===== src/rtl/issue_pair_pkg.sv =====
// issue_pkg: micro-op type, bubble constant and register helpers shared by the issue_pair block.
package issue_pkg;
    localparam int UOP_REG_W = 5;
    localparam int UOP_DATA_W = 32;
    localparam logic [UOP_REG_W-1:0] LINK_REG = 5'd31;
    typedef struct packed {
        logic                  JumpLink;
        logic                  RegWrite;
        logic                  MemtoReg;
        logic                  MemWrite;
        logic [2:0]            ALUControl;
        logic                  ALUSrc;
        logic                  RegDst;
        logic                  BitShift;
        logic [UOP_DATA_W-1:0] rd1;
        logic [UOP_DATA_W-1:0] rd2;
        logic [UOP_REG_W-1:0]  rs;
        logic [UOP_REG_W-1:0]  rt;
        logic [UOP_REG_W-1:0]  rd;
        logic [UOP_DATA_W-1:0] Imm;
        logic [UOP_REG_W-1:0]  BitNum;
        logic [UOP_DATA_W-1:0] PCPlus4;
    } uop_t;
    localparam uop_t BUBBLE_UOP = '0;
    function automatic logic [UOP_REG_W-1:0] dest_reg(uop_t u);
        return u.JumpLink ? LINK_REG : (u.RegDst ? u.rd : u.rt);
    endfunction
    function automatic logic writes_reg(uop_t u);
        return u.RegWrite && dest_reg(u) != '0;
    endfunction
    function automatic logic is_mem(uop_t u);
        return u.MemtoReg || u.MemWrite;
    endfunction
endpackage


===== src/rtl/issue_pair_if.sv =====
// issue_pair_if: decode-side pair handshake, downstream control and execute-slot outputs.
interface issue_pair_if;
    import issue_pkg::*;
    logic in_valid_a;
    logic in_valid_b;
    uop_t in_a;
    uop_t in_b;
    logic in_ready;
    logic stall_i;
    logic flush_i;
    logic out_valid_a;
    logic out_valid_b;
    uop_t out_a;
    uop_t out_b;
    modport master (
        output in_valid_a, in_valid_b, in_a, in_b, stall_i, flush_i,
        input  in_ready, out_valid_a, out_valid_b, out_a, out_b
    );
    modport slave (
        input  in_valid_a, in_valid_b, in_a, in_b, stall_i, flush_i,
        output in_ready, out_valid_a, out_valid_b, out_a, out_b
    );
endinterface


===== src/rtl/issue_hazard.sv =====
// issue_hazard: combinational pair-split and load-use detection; ISSUE_PAIR_DUAL_EN enables true dual issue.
module issue_hazard
    import issue_pkg::*;
#(
    parameter int REG_W = UOP_REG_W
) (
    input  uop_t in_a_i,
    input  uop_t in_b_i,
    input  uop_t hold_i,
    input  uop_t slot_a_i,
    input  uop_t slot_b_i,
    input  logic slot_va_i,
    input  logic slot_vb_i,
    output logic split_o,
    output logic lu_a_o,
    output logic lu_b_o,
    output logic lu_hold_o
);
    logic [REG_W-1:0] dst_sa, dst_sb;
    logic ld_sa, ld_sb;
    logic unused_bits;
    function automatic logic reads(uop_t u, logic [REG_W-1:0] r);
        return u.rs == r || u.rt == r;
    endfunction
    assign dst_sa = REG_W'(dest_reg(slot_a_i));
    assign dst_sb = REG_W'(dest_reg(slot_b_i));
    assign ld_sa = slot_va_i && slot_a_i.MemtoReg && writes_reg(slot_a_i);
    assign ld_sb = slot_vb_i && slot_b_i.MemtoReg && writes_reg(slot_b_i);
    assign lu_a_o = (ld_sa && reads(in_a_i, dst_sa)) || (ld_sb && reads(in_a_i, dst_sb));
    assign lu_b_o = (ld_sa && reads(in_b_i, dst_sa)) || (ld_sb && reads(in_b_i, dst_sb));
    assign lu_hold_o = (ld_sa && reads(hold_i, dst_sa)) || (ld_sb && reads(hold_i, dst_sb));
`ifdef ISSUE_PAIR_DUAL_EN
    logic [REG_W-1:0] dst_in_a;
    assign dst_in_a = REG_W'(dest_reg(in_a_i));
    assign split_o = (writes_reg(in_a_i) && reads(in_b_i, dst_in_a))
                   || (is_mem(in_a_i) && is_mem(in_b_i)) || in_a_i.JumpLink;
`else
    // Single-issue build: B is always deferred behind A.
    assign split_o = 1'b1;
`endif
    assign unused_bits = ^{in_a_i, in_b_i, hold_i, slot_a_i, slot_b_i};
endmodule


===== src/rtl/issue_pair.sv =====
// issue_pair: dual-issue stage registering decode pairs into execute slots A/B with split, load-use, stall and flush.
// Dual issue is enabled by defining ISSUE_PAIR_DUAL_EN; otherwise the block issues one instruction per cycle.
module issue_pair
    import issue_pkg::*;
#(
    parameter int REG_W  = UOP_REG_W,
    parameter int DATA_W = UOP_DATA_W
) (
    input logic         clk,
    input logic         reset_n,
    issue_pair_if.slave bus
);
    localparam bit CFG_OK = REG_W == UOP_REG_W && DATA_W == UOP_DATA_W;
    uop_t out_a_q, out_a_d, out_b_q, out_b_d, hold_q, hold_d;
    logic va_q, va_d, vb_q, vb_d, hold_valid_q, hold_valid_d;
    logic split, lu_a, lu_b, lu_hold, accept;
    issue_hazard #(.REG_W(REG_W)) u_hazard (
        .in_a_i    (bus.in_a),
        .in_b_i    (bus.in_b),
        .hold_i    (hold_q),
        .slot_a_i  (out_a_q),
        .slot_b_i  (out_b_q),
        .slot_va_i (va_q),
        .slot_vb_i (vb_q),
        .split_o   (split),
        .lu_a_o    (lu_a),
        .lu_b_o    (lu_b),
        .lu_hold_o (lu_hold)
    );
    // A load-use hit on B blocks the whole pair so it is never reordered.
    assign accept = CFG_OK && reset_n && !bus.flush_i && !bus.stall_i && !hold_valid_q
                  && bus.in_valid_a && !lu_a && !(bus.in_valid_b && lu_b);
    always_comb begin
        out_a_d = out_a_q;
        out_b_d = out_b_q;
        va_d = va_q;
        vb_d = vb_q;
        hold_d = hold_q;
        hold_valid_d = hold_valid_q;
        if (bus.flush_i) begin
            out_a_d = BUBBLE_UOP;
            out_b_d = BUBBLE_UOP;
            va_d = 1'b0;
            vb_d = 1'b0;
            hold_valid_d = 1'b0;
        end else if (!bus.stall_i) begin
            out_a_d = BUBBLE_UOP;
            out_b_d = BUBBLE_UOP;
            va_d = 1'b0;
            vb_d = 1'b0;
            if (hold_valid_q) begin
                if (!lu_hold) begin
                    out_a_d = hold_q;
                    va_d = 1'b1;
                    hold_valid_d = 1'b0;
                end
            end else if (accept) begin
                out_a_d = bus.in_a;
                va_d = 1'b1;
                if (bus.in_valid_b && split) begin
                    hold_d = bus.in_b;
                    hold_valid_d = 1'b1;
                end else if (bus.in_valid_b) begin
                    out_b_d = bus.in_b;
                    vb_d = 1'b1;
                end
            end
        end
    end
    always_ff @(posedge clk or negedge reset_n) begin
        if (!reset_n) begin
            out_a_q <= BUBBLE_UOP;
            out_b_q <= BUBBLE_UOP;
            hold_q <= BUBBLE_UOP;
            va_q <= 1'b0;
            vb_q <= 1'b0;
            hold_valid_q <= 1'b0;
        end else begin
            out_a_q <= out_a_d;
            out_b_q <= out_b_d;
            hold_q <= hold_d;
            va_q <= va_d;
            vb_q <= vb_d;
            hold_valid_q <= hold_valid_d;
        end
    end
    assign bus.in_ready = accept;
    assign bus.out_valid_a = va_q;
    assign bus.out_valid_b = vb_q;
    assign bus.out_a = out_a_q;
    assign bus.out_b = out_b_q;
endmodule

===== src/flat_wrapper.sv =====
// flat-port wrapper written by rule: the top's interface ports become plain ports
module issue_pair_flat import issue_pkg::*;
#(
    parameter int REG_W  = UOP_REG_W,
    parameter int DATA_W = UOP_DATA_W
)
  (clk, reset_n, bus_in_valid_a, bus_in_valid_b, bus_in_a, bus_in_b, bus_stall_i, bus_flush_i, bus_in_ready, bus_out_valid_a, bus_out_valid_b, bus_out_a, bus_out_b);
  issue_pair_if bus_i ();
  input logic clk;
  input logic reset_n;
  input wire logic [$bits(bus_i.in_valid_a)-1:0] bus_in_valid_a;
  input wire logic [$bits(bus_i.in_valid_b)-1:0] bus_in_valid_b;
  input wire logic [$bits(bus_i.in_a)-1:0] bus_in_a;
  input wire logic [$bits(bus_i.in_b)-1:0] bus_in_b;
  input wire logic [$bits(bus_i.stall_i)-1:0] bus_stall_i;
  input wire logic [$bits(bus_i.flush_i)-1:0] bus_flush_i;
  output wire logic [$bits(bus_i.in_ready)-1:0] bus_in_ready;
  output wire logic [$bits(bus_i.out_valid_a)-1:0] bus_out_valid_a;
  output wire logic [$bits(bus_i.out_valid_b)-1:0] bus_out_valid_b;
  output wire logic [$bits(bus_i.out_a)-1:0] bus_out_a;
  output wire logic [$bits(bus_i.out_b)-1:0] bus_out_b;
  assign bus_i.in_valid_a = bus_in_valid_a;
  assign bus_i.in_valid_b = bus_in_valid_b;
  assign bus_i.in_a = bus_in_a;
  assign bus_i.in_b = bus_in_b;
  assign bus_i.stall_i = bus_stall_i;
  assign bus_i.flush_i = bus_flush_i;
  assign bus_in_ready = bus_i.in_ready;
  assign bus_out_valid_a = bus_i.out_valid_a;
  assign bus_out_valid_b = bus_i.out_valid_b;
  assign bus_out_a = bus_i.out_a;
  assign bus_out_b = bus_i.out_b;
  issue_pair #(.REG_W(REG_W), .DATA_W(DATA_W)) u_core (.clk(clk), .reset_n(reset_n), .bus(bus_i));
endmodule

===== config.mk =====
export PLATFORM = asap7
export DESIGN_NAME = issue_pair_flat
export DESIGN_NICKNAME = d
export VERILOG_FILES = /design/src/rtl/issue_pair_pkg.sv /design/src/rtl/issue_pair_if.sv /design/src/rtl/issue_hazard.sv /design/src/rtl/issue_pair.sv /design/src/flat_wrapper.sv
export SDC_FILE = /design/constraint.sdc
export NUM_CORES = 1
export LEC_CHECK = 0
export BUFFER_PORTS_ARGS = -buffer_cell BUFx2_ASAP7_75t_R
export CAP_MARGIN = 20
export CORE_UTILIZATION = 55
export CORNER = TC
export DETAILED_ROUTE_END_ITERATION = 8
export GPL_TIMING_DRIVEN = 0
export MAX_ROUTING_LAYER = M5
export PLACE_DENSITY_LB_ADDON = 0.05
export SYNTH_ARGS = -nofsm -noshare
export SYNTH_HDL_FRONTEND = slang
export SYNTH_SLANG_ARGS = --single-unit

===== constraint.sdc =====
# times in ps, capacitances in fF
create_clock -name clk -period 1190 [get_ports clk]
set_input_delay 238 -clock clk [delete_from_list [all_inputs] [get_ports clk]]
set_output_delay 238 -clock clk [all_outputs]
set_load 10 [all_outputs]

=== Yosys cells after proc, flatten, opt, wreduce, memory -nomap -nowiden ===
Index checks and enable logic that the tools add are counted.

* Reduce and logical (&&, ||, !) cells: 36
* Muxes and demuxes: 24
* Bitwise gates (word level): 3
* Equal/unequal tests: 13

{| class="wikitable"
|+ Operators by type and width
! operator !! number
|-
| $mux W158 || 7
|-
| $eq A5 B5 Y1 || 12
|-
| $mux W5 || 4
|-
| $logic_and A1 B1 Y1 || 19
|-
| $mux W1 || 13
|-
| $reduce_bool A5 Y1 || 2
|-
| $logic_or A1 B1 Y1 || 9
|-
| $logic_not A1 Y1 || 5
|-
| $reduce_and A5 Y1 || 1
|-
| $not A1 Y1 || 3
|-
| $ne A2 B1 Y1 const B || 1
|}

* Input port bits: 322
* Word-level logic and storage cells: 127
* Register bits after elaboration: 477
* Output and inout port bits: 319

=== Depth between registers and ports, before layout ===
Gate-level depths: netlist of run 1.

* Depth in word-level cells: 14
* Gate-level depth with buffers: 11
* Mapped depth without buffers: 8

=== Hierarchy ===
From an unflattened synthesis of run 1, not the netlist that was laid out.

* Cell total of the unflattened synthesis: 2098
* Area total of the unflattened synthesis: 315.584 sq um

{| class="wikitable"
|+ Modules (own cells, without submodules)
! module !! area an instance (sq um) !! cells an instance !! times used
|-
| issue_pair || 298.015 || 1954 || 1
|-
| issue_hazard || 17.569 || 144 || 1
|}

=== Worst setup path before layout of run 1 ===
Ideal clock, no wire load.

* Kind: input port to output port
* From: in bus_in_b[75]
* To: out bus_in_ready
* Stages: 8
* Setup slack: 510.0 ps
* Buffers on the path: 2
* Required time: 952.0 ps
* Arrival: 442.0 ps
* Cells stage by stage: INVx1 > AND3x1 > OA222x2 > AO32x1 > AOI21x1 > AND2x4 > BUFx12f > BUFx6f

* Cells in the longest elaborated chain, start to end: 7

{| class="wikitable"
|+ RTL lines
! item !! line !! RTL
|-
| start, declared || flat_wrapper.sv:14 || <nowiki>input wire logic [$bits(bus_i.in_b)-1:0] bus_in_b;</nowiki>
|-
| $eq A5 B5 Y1 || issue_hazard.sv:23 || <nowiki>return u.rs == r || u.rt == r;</nowiki>
|-
| $logic_or A1 B1 Y1 || issue_hazard.sv:23 ||
|-
| $logic_and A1 B1 Y1 || issue_hazard.sv:30 || <nowiki>assign lu_b_o = (ld_sa && reads(in_b_i, dst_sa)) || (ld_sb && reads(in_b_i, dst_sb));</nowiki>
|-
| $logic_or A1 B1 Y1 * || issue_hazard.sv:30 ||
|-
| $logic_and A1 B1 Y1 * || issue_pair.sv:32 || <nowiki>&& bus.in_valid_a && !lu_a && !(bus.in_valid_b && lu_b);</nowiki>
|-
| $logic_not A1 Y1 * || issue_pair.sv:32 ||
|-
| $logic_and A1 B1 Y1 * || issue_pair.sv:32 ||
|-
| end, declared || flat_wrapper.sv:17 || <nowiki>output wire logic [$bits(bus_i.in_ready)-1:0] bus_in_ready;</nowiki>
|}

Mark *: on every way between the ends. The rest lies on a longest branch, timed or not.

=== Worst setup path after layout of run 1 ===
* From: in reset_n
* To: out bus_in_ready

* Cells in the longest elaborated chain, start to end: 6

{| class="wikitable"
|+ RTL lines
! item !! line !! RTL
|-
| start, declared || flat_wrapper.sv:10 || <nowiki>input logic reset_n;</nowiki>
|-
| $logic_and A1 B1 Y1 (3 in a row) || issue_pair.sv:31 || <nowiki>assign accept = CFG_OK && reset_n && !bus.flush_i && !bus.stall_i && !hold_valid_q</nowiki>
|-
| $logic_and A1 B1 Y1 (3 in a row) || issue_pair.sv:32 ||
|}

No other way between the ends.

==> results of run 1 <==
## critical path, cell delays in order
cell and delay, ps:
BUFx8_ASAP7_75t_R 31, BUFx24_ASAP7_75t_R 47, BUFx24_ASAP7_75t_R 45, AND3x1_ASAP7_75t_R 36
NAND2x1_ASAP7_75t_R 12, AOI21x1_ASAP7_75t_R 43, AND2x4_ASAP7_75t_R 37, BUFx12f_ASAP7_75t_R 24
BUFx6f_ASAP7_75t_R 23, BUFx2_ASAP7_75t_R 39
## kinds of logic after synthesis
kind of cell,count (synthesis),synth area share
compound gates,345,0.1987
xor+xnor,19,0.01355
buf+inv,608,0.1611
flops,318,0.5359
other cells,2,0.0003889
simple gates,198,0.09030
## how the worst max path moves through the flow
stage	cells after the start	end	slack, ps	from
finish	10	bus_in_ready	338	reset_n
global placement	8	bus_in_ready	-193	reset_n
CTS	10	bus_in_ready	341	reset_n
floorplan	8	bus_in_ready	510	bus_in_b[75]
detailed placement	10	bus_in_ready	338	reset_n
global route	10	bus_in_ready	314	reset_n
## report_power, final
part / total (mW) / switching (mW) / internal [mW]
clock: 0.257 / 0.110 / 0.147
combinational: 0.189 / 0.120 / 0.0691
sequential: 0.281 / 0.0119 / 0.269
## cell type report
class / instances / share of cell area
tap: 148 / 0.01458
tie: 477 / 0.07050
timing repair buffer: 483 / 0.1230
clock buffer: 65 / 0.03197
buffer: 282 / 0.07414
inverter: 326 / 0.04833
clock inverter: 1 / 0.0002463
multi-input combinational: 562 / 0.2299
sequential: 318 / 0.4073
## state kept, by name, indices dropped and copies added, names as in the netlist
| name | cells |
|---|---|
| u_core.bus.out_a | 158 |
| u_core.hold_valid_q | 1 |
| u_core.bus.out_valid_a | 1 |
| u_core.hold_q | 158 |
## metal layers
metal | vias to the layer above | track usage
M7 | - | -
M6 | 0 | -
M5 | 0 | 0.07444
M4 | 448 | 0.06495
M3 | 1978 | 0.2790
M2 | 9642 | 0.3381
M1 | 6583 | -
## through the flow
stage,cells,util,hold WS (ps)
6_report,2662,0.7335,69.77
5_1_grt,2662,0.7335,70.88
4_1_cts,2662,0.7335,69.61
3_5_place_dp,2596,0.7098,69.47
3_3_place_gp,2593,0.7063,69.50
2_1_floorplan,1965,-,65.87
## cell usage after synthesis, drive strengths merged
cell / instances / share of area
AND2: 12 / 0.0057
AND3: 8 / 0.0031
AND4: 161 / 0.073
AO21: 172 / 0.067
AO222: 158 / 0.12
AO32: 1 / 0.00052
AOI21: 6 / 0.0031
AOI221: 2 / 0.0018
BUF: 282 / 0.098
DFFASRHQN: 318 / 0.54
INV: 326 / 0.064
NAND2: 4 / 0.0016
NAND3: 2 / 0.0020
NOR2: 2 / 0.00078
OA21: 2 / 0.00091
OA211: 2 / 0.0010
OA222: 1 / 0.00078
OAI21: 1 / 0.00052
OR3: 4 / 0.0016
OR4: 1 / 0.00045
OR5: 4 / 0.0021
TIEHI: 1 / 0.00019
TIELO: 1 / 0.00019
XNOR2: 15 / 0.011
XOR2: 4 / 0.0029
==> flow_summary.json, run 1 <==
{
  "grt_pass1_vias": 17000,
  "gp_routability_congestion": 0.6547,
  "synthToLayoutAreaGrowth_pct": 31.58,
  "post_cts.repair.setup_buffers": 0,
  "remaining_routing_drc_violations": 0,
  "layout_common_cells": "BUFx2_ASAP7_75t_R (734), INVx1_ASAP7_75t_R (325), DFFASRHQNx1_ASAP7_75t_R (318), TIEHIx1_ASAP7_75t_R (318), AO21x1_ASAP7_75t_R (169)",
  "design.die.area_um2": 493.8,
  "layout_commonest_cell": "BUFx2_ASAP7_75t_R",
  "regToRegEndpoint": "u_core.hold_q[100]",
  "whs_path_depth": 2,
  "row_count": 74,
  "core_area_um2": 403.5,
  "crit_arrival_ps": 614,
  "top_layer": "M5",
  "global_route.overflow_total": 0,
  "max-cap-violations": 0,
  "sequential_cell_area_um2": 120.5,
  "cts_hold_buf": 0,
  "grt_first_pass_wirelength_um": 9239,
  "tightestPinTransition_ps": 206.2,
  "power_density_relative_to_cell_area_mw_per_mm2": 2459,
  "io_buffer_count": 480,
  "cts_root_buf": "BUFx4_ASAP7_75t_R",
  "detailed_place_hpwl_um": 5007,
  "synthesis.area_per_instance_um2": 0.1510,
  "clock_tree_from_tritoncts": "built",
  "die_w_um": 22.22,
  "relative_max_transition_margin": 0.3557,
  "detail_route.vias_per_cell": 7.006,
  "vias": 18650,
  "grt_setup_unrepaired": "no",
  "worst_hold_path.endpoint": "u_core.hold_q[22]",
  "wl_m3_um": 2771,
  "clkTransAtPathRegs_ps": 15,
  "setup.worst_path.class": "in -> out",
  "initial_utilization": 0.5574,
  "slew_viols_final": 0,
  "worst-endpoint-required_ps": 952,
  "final-hold-violation-count": 0,
  "clock-skew-final_ps": 6.432,
  "fraction_of_the_yosys_area_taken_by_sequential_cells": 0.5359,
  "postSynthRegisterBits": 318,
  "layout_min_cycle_time_ps": 851.7,
  "multi_input_area_um2": 68.04,
  "wirelength_m2_um": 1955,
  "final_layout_size_suffix_gt1_frac": 0.4097,
  "insertion_delay_ps": 99,
  "vdd.ir_drop.worst_mv": 0.9501,
  "setup.worst_path.end_class": "primary output",
  "cts.repair.resized": 0,
  "pin_count": 641,
  "ff_to_ff_start": "u_core.bus.out_a[149]",
  "timing.reg2reg.setup_slack_ps": 694,
  "critical_path.max_fanout": 87,
  "leakagePower_nw": 225.0,
  "worstHoldStart": "u_core.hold_q[22]",
  "drt_first_iter_violations": 475,
  "yosysUniqueCellTypes": 33,
  "largest_net_degree_at_the_start_of_global_routing": 104,
  "cts.sinks": 318,
  "grt_util_all_layers": 0.1975,
  "timing.final.ws_setup_ps": 338.3,
  "final.fill_count": 2117,
  "die_height_um": 22.22,
  "setup-violations-final": 0,
  "wirelength_um": 6401,
  "wire_length_per_cell_um": 2.405,
  "synthesized_instance_count": 1490,
  "drtAntennaViolNets": 0,
  "detailed_place.area_um2": 286.4,
  "total_nets_final": 2811,
  "fin_crit_sh": 0.7157,
  "setup-tns-final_ps": 0,
  "post_syn_area_um2": 224.9,
  "hold_path_class": "reg -> reg",
  "cts_max_level": 2,
  "startpoint_type": "input port",
  "total_power_uw": 727.8,
  "ctsLongestPathBuffers": 3,
  "drt_pre_antenna_iters": 4,
  "outcome": "finished clean",
  "m4RoutedLength_um": 1115,
  "pre_cts_slack_ps": 338.3,
  "max_freq_mhz": 1174,
  "final_cell_area_um2": 296.0,
  "antenna_cells": 0,
  "cts_inserted_buffers": 39,
  "reg2regPathDepth": 10,
  "synth-warning-count": 1
}
Power figures use the tool's default switching activity.
==> run 2, diff against run 1 <==
CORE_UTILIZATION = 52   (was 55)
clock period = 820 ps   (was 1190 ps; I/O delays follow)
==> flow_summary.json, run 2 (synthesis gave the netlist of run 1 again) <==
{
  "startpoint_type": "flip-flop",
  "critical_path.max_fanout": 10,
  "total_nets_final": 2811,
  "worst_hold_path.endpoint": "u_core.bus.out_a[157]",
  "setup-tns-final_ps": 0,
  "cts_root_buf": "BUFx4_ASAP7_75t_R",
  "reg2regPathDepth": 10,
  "setup.worst_path.class": "reg -> out",
  "leakagePower_nw": 226.1,
  "critPathMaxStageDelay_ps": 87,
  "io_buffer_count": 480,
  "vdd.ir_drop.worst_mv": 1.555,
  "worstPathCellList": "AND2x2 > AO21x1 > NAND2x1 > XNOR2x2 > AO32x1 > AOI21x1 > AND2x4 > BUFx12f > BUFx6f > BUFx2",
  "outcome": "finished clean",
  "cts.sinks": 318,
  "grt_pass1_vias": 16940,
  "tightestPinTransition_ps": 198.4,
  "grt_setup_unrepaired": "no",
  "wire_length_per_cell_um": 2.453,
  "grt_first_pass_wirelength_um": 9468,
  "final_core_util": 0.6975,
  "relative_max_transition_margin": 0.3799,
  "final_layout_size_suffix_gt1_frac": 0.4102,
  "slew_viols_final": 0,
  "detailed_place_hpwl_um": 5127,
  "design.die.area_um2": 519.7,
  "post_cts.repair.setup_buffers": 0,
  "die_height_um": 22.80,
  "pre_cts_slack_ps": 200.7,
  "final-hold-violation-count": 0,
  "setup-violations-final": 0,
  "clkTransAtPathRegs_ps": 16,
  "wirelength_um": 6544,
  "detail_route.vias_per_cell": 6.984,
  "cts.repair.resized": 0,
  "hold_path_class": "reg -> reg",
  "drtAntennaViolNets": 0,
  "cts_max_level": 2,
  "cts_inserted_buffers": 39,
  "row_count": 76,
  "pin_count": 641,
  "layout_commonest_cell": "BUFx2_ASAP7_75t_R",
  "cts_hold_buf": 0,
  "worstHoldStart": "u_core.hold_q[157]",
  "layout_common_cells": "BUFx2_ASAP7_75t_R (731), INVx1_ASAP7_75t_R (325), DFFASRHQNx1_ASAP7_75t_R (318), TIEHIx1_ASAP7_75t_R (318), AO21x1_ASAP7_75t_R (169)",
  "die_w_um": 22.80,
  "clock-skew-final_ps": 8.075,
  "drt_pre_antenna_iters": 4,
  "whs_path_depth": 2,
  "antenna_cells": 0,
  "setup.worst_path.start": "u_core.bus.out_a[149]",
  "largest_net_degree_at_the_start_of_global_routing": 94,
  "insertion_delay_ps": 101,
  "global_route.overflow_total": 0,
  "timing.final.ws_setup_ps": 109.0,
  "regToRegEndpoint": "u_core.hold_q[136]",
  "layout_min_cycle_time_ps": 711.0,
  "ff_to_ff_start": "u_core.bus.out_a[149]",
  "fin_crit_sh": 0.8670,
  "max-cap-violations": 0,
  "gp_routability_congestion": 0.6649,
  "drt_first_iter_violations": 619,
  "power_density_relative_to_cell_area_mw_per_mm2": 3624,
  "remaining_routing_drc_violations": 0,
  "clock_tree_from_tritoncts": "built",
  "max_freq_mhz": 1407,
  "initial_utilization": 0.5286,
  "cpMaxStageDelayCell": "DFFASRHQNx1_ASAP7_75t_R",
  "core_area_um2": 425.5,
  "synthToLayoutAreaGrowth_pct": 31.94,
  "setup.worst_path.end_class": "primary output",
  "timing.reg2reg.setup_slack_ps": 317,
  "ctsLongestPathBuffers": 3,
  "vias": 18630,
  "grt_util_all_layers": 0.1923,
  "crit_arrival_ps": 547,
  "worst-endpoint-required_ps": 656,
  "final.fill_count": 2279
}
run 2: power by group:
| group | switching, mW | leakage, nW | internal [mW] | total (mW) |
|---|---|---|---|---|
| clock | 0.162 | 13.6 | 0.231 | 0.393 |
| combinational | 0.174 | 164 | 0.100 | 0.274 |
| sequential | 0.0172 | 49.0 | 0.391 | 0.408 |
| total | 0.353 | 226 | 0.723 | 1.08 |
run 2: layer usage:
layer	routed length [um]	global-route usage
M7	0	-
M6	0	-
M5	537	0.06544
M4	1074	0.06968
M3	2841	0.2702
M2	2091	0.3314
run 2: critical path: cells and delay by family (launching register included):
kind | cells | cell delay, ps
AO/OA/AOI/OAI | 3 | 112
XOR/XNOR | 1 | 43
buffers and inverters | 3 | 87
flip-flops | 1 | 87
AND/OR/NAND/NOR | 3 | 111
run 2: final cells by class:
class,count,area (um^2),area share
well taps,152,4.432,0.01493
multi-input cells,562,68.04,0.2293
inverters,326,14.30,0.04819
flip-flops and latches,318,120.5,0.4062
plain buffers,282,21.94,0.07394
clock inverters,1,0.08748,0.0002948
clock buffers,67,10.15,0.03419
repair buffers,483,36.41,0.1227
tie cells,477,20.86,0.07030
run 2: worst max path at each step:
stage	end	slack, ps	cells past startpoint
2_1_floorplan	bus_in_ready	280	10
3_3_place_gp	bus_in_ready	-437	8
3_5_place_dp	bus_in_ready	201	8
4_1_cts	bus_in_ready	109	10
5_1_grt	bus_in_ready	88	10
6_report	bus_in_ready	109	10
run 2: stage by stage:
step | hold WS [ps] | total power, mW | area (um^2) | std cells
CTS | 69.13 | 1.074 | 296.8 | 2668
detailed placement | 69.15 | 0.6852 | 286.5 | 2600
global route | 65.45 | 1.107 | 296.8 | 2668
global placement | 69.51 | 0.6820 | 285.1 | 2597
floorplan | 65.87 | 0.6213 | 245.7 | 1965
finish | 69.66 | 1.076 | 296.8 | 2668
==> run 3, diff against run 2 <==
CORE_UTILIZATION = 55   (was 52)
SYNTH_HIERARCHICAL = 1   (was default)
SYNTH_MINIMUM_KEEP_SIZE = 0   (was default)
==> flow_summary.json, run 3 <==
{
  "outcome": "finished clean",
  "synth_compound_gate_area_share": 0.2176,
  "tightestPinTransition_ps": 241.6,
  "largest_net_degree_at_the_start_of_global_routing": 90,
  "io_buffer_count": 640,
  "hold_path_class": "in -> async",
  "wirelength_um": 9870,
  "synth-warning-count": 34,
  "most_frequent_cell_after_synthesis": "INVx1_ASAP7_75t_R",
  "slew_viols_final": 0,
  "vdd.ir_drop.worst_mv": 2.109,
  "ys_top_cells_by_area": "DFFASRHQNx1_ASAP7_75t_R (57%), AO32x1_ASAP7_75t_R (12%), AO21x1_ASAP7_75t_R (8.9%)",
  "drt_pre_antenna_iters": 5,
  "row_count": 88,
  "yosysUniqueCellTypes": 35,
  "synthesis.area_per_instance_um2": 0.1504,
  "fraction_of_the_yosys_area_taken_by_sequential_cells": 0.5730,
  "grt_pass1_vias": 23860,
  "p_seq_frac": 0.392,
  "gp_routability_congestion": 0.7148,
  "post_syn_area_um2": 315.6,
  "insertion_delay_ps": 100,
  "layout_commonest_cell": "BUFx2_ASAP7_75t_R",
  "layout_common_cells": "BUFx2_ASAP7_75t_R (833), INVx1_ASAP7_75t_R (494), TIEHIx1_ASAP7_75t_R (478)",
  "ctsLongestPathBuffers": 3,
  "remaining_routing_drc_violations": 0,
  "grt_setup_unrepaired": "no",
  "design.die.area_um2": 673.6,
  "power_density_relative_to_cell_area_mw_per_mm2": 3013,
  "power_switching_share": 0.3322,
  "fin_crit_sh": 0.9758,
  "cts_max_level": 1,
  "adder_and_majority_gate_portion_of_the_synthesized_area": 0,
  "final_layout_size_suffix_gt1_frac": 0.2960,
  "synth_top_cell_area_share": 0.5730,
  "synth_top_flop_cell": "DFFASRHQNx1_ASAP7_75t_R",
  "cts.repair.resized": 0,
  "grt_first_pass_wirelength_um": 14210,
  "setup.worst_path.class": "reg -> out",
  "clock_power_share": 0.417,
  "cts.sinks": 477,
  "synth_simple_gate_area_share": 0.06667,
  "global_route.overflow_total": 0,
  "startpoint_type": "flip-flop",
  "setup.worst_path.end_class": "primary output",
  "layout_min_cycle_time_ps": 800.2,
  "placedCellCount": 3396,
  "total_nets_final": 3569,
  "total_power_mw": 1.211,
  "clock-skew-final_ps": 12.67,
  "setup-tns-final_ps": 0,
  "worst-endpoint-required_ps": 656,
  "grt_util_all_layers": 0.2217,
  "crit_arrival_ps": 636,
  "vias": 26740,
  "postSynthRegisterBits": 477,
  "pin_count": 641,
  "clock_tree_from_tritoncts": "built",
  "initial_utilization": 0.5552,
  "setup-violations-final": 0,
  "post_layout_nonfiller_instances": 3443,
  "leakagePower_nw": 295.4,
  "drtAntennaViolNets": 0,
  "synth_comb_area_leader": "compound AO/OA/AOI/OAI gates",
  "cts_hold_buf": 0,
  "share_of_async_settable_or_async_resettable_flops_after_synthesis": 1.000,
  "wire_length_per_cell_um": 2.867,
  "post_cts.repair.setup_buffers": 0,
  "detailed_place_hpwl_um": 7754,
  "power.net_switching_uw": 402.4,
  "p_int_uw": 808.7,
  "die_w_um": 25.95,
  "synth_largest_area_cell": "DFFASRHQNx1_ASAP7_75t_R",
  "final-hold-violation-count": 0,
  "synth_xor_xnor_area_share": 0.02476,
  "core_area_um2": 568.4,
  "die_height_um": 25.95,
  "max_freq_mhz": 1250,
  "comb_power_share": 0.192,
  "cts_root_buf": "BUFx8_ASAP7_75t_R",
  "synthToLayoutAreaGrowth_pct": 27.37,
  "detail_route.vias_per_cell": 7.765,
  "cts_inserted_buffers": 26,
  "synthesized_instance_count": 2098,
  "critical_path.max_fanout": 17,
  "relative_max_transition_margin": 0.2451,
  "commonest_cells_post_synth": "INVx1_ASAP7_75t_R (494), DFFASRHQNx1_ASAP7_75t_R (477), AO21x1_ASAP7_75t_R (320)",
  "max-cap-violations": 0,
  "antenna_cells": 0,
  "drt_first_iter_violations": 897,
  "clkTransAtPathRegs_ps": 17
}
==> run 3: changes by cell type after synthesis, sizes merged, moves of 11 or more <==
cell and change:
OA211 +11, XOR2 +33, AO222 -158, AO32 +316, BUF -79, NAND2 +12, INV +169, DFFASRHQN +159
AO21 +149
==> run 3: worst paths after layout <==
kind                                       start             endpoint  slack [ps]  cells after the start
max                        u_core/bus.out_a[149]         bus_in_ready          20                     13
min reg2reg                    u_core/hold_q[26]    u_core/hold_q[26]          70                      2
max reg2reg                u_core/bus.out_a[149]   u_core/hold_q[108]         230                     14
min                                      reset_n  u_core/bus.out_b[5]          68                      1
min in group clk               u_core/hold_q[26]    u_core/hold_q[26]          70                      2
max in group asynchronous                reset_n   u_core/hold_q[116]         498                      4
==> run 3: cell families after synthesis <==
group,after synthesis
buf+inv,698
compound gates,666
flops,477
simple gates,207
xor+xnor,48
other cells,2
==> run 3: per-layer routing <==
layer,vias to the layer above,track usage,wire [um]
M6,0,-,0
M1,9113,-,-
M5,0,0.05061,545
M3,2950,0.3422,4706
M7,-,-,0
M4,455,0.08232,1815
M2,14220,0.3648,2802
==> run 3: area by class of cell <==
type | count | area (um^2)
Timing Repair Buffer | 646 | 49.38
Fill cell | 3021 | 166.4
Inverter | 495 | 21.67
Multi-Input combinational cell | 921 | 97.53
Tap cell | 176 | 5.132
Clock inverter | 8 | 0.9914
Buffer | 202 | 15.41
Sequential cell | 477 | 180.8
Tie cell | 478 | 20.91
Clock buffer | 40 | 10.13
==> run 3: metrics by stage <==
stage / worst slack [ps] / hold slack (ps) / util / area (um^2)
detailed placement: 81.67 / 69.68 / 0.6878 / 390.9
global route: 2.328 / 59.96 / 0.7072 / 402.0
CTS: 23.57 / 67.22 / 0.7072 / 402.0
finish: 19.84 / 67.82 / 0.7072 / 402.0
global placement: -780.2 / 69.68 / 0.6830 / 388.2
floorplan: 157.9 / 68.04 / - / 336.4
==> run 3: worst max-delay path, stage by stage (launching register included) <==
cell and delay [ps]:
DFFASRHQNx1_ASAP7_75t_R 56, INVx1_ASAP7_75t_R 34, BUFx6f_ASAP7_75t_R 32, NAND2x1_ASAP7_75t_R 10, OA211x2_ASAP7_75t_R 37, BUFx6f_ASAP7_75t_R 23
XNOR2x1_ASAP7_75t_R 22, OR5x1_ASAP7_75t_R 50, NAND2x1_ASAP7_75t_R 15, AO221x2_ASAP7_75t_R 31, AOI211x1_ASAP7_75t_R 56, AND2x2_ASAP7_75t_R 74
BUFx3_ASAP7_75t_R 45, BUFx2_ASAP7_75t_R 41
==> run 3: power by group through the flow <==
stage	clock network, mW	logic [mW]	registers (mW)
2_1_floorplan	0	0.147	0.484
3_3_place_gp	0	0.221	0.487
3_5_place_dp	0	0.227	0.486
4_1_cts	0.504	0.228	0.475
5_1_grt	0.524	0.241	0.475
6_report	0.505	0.232	0.474
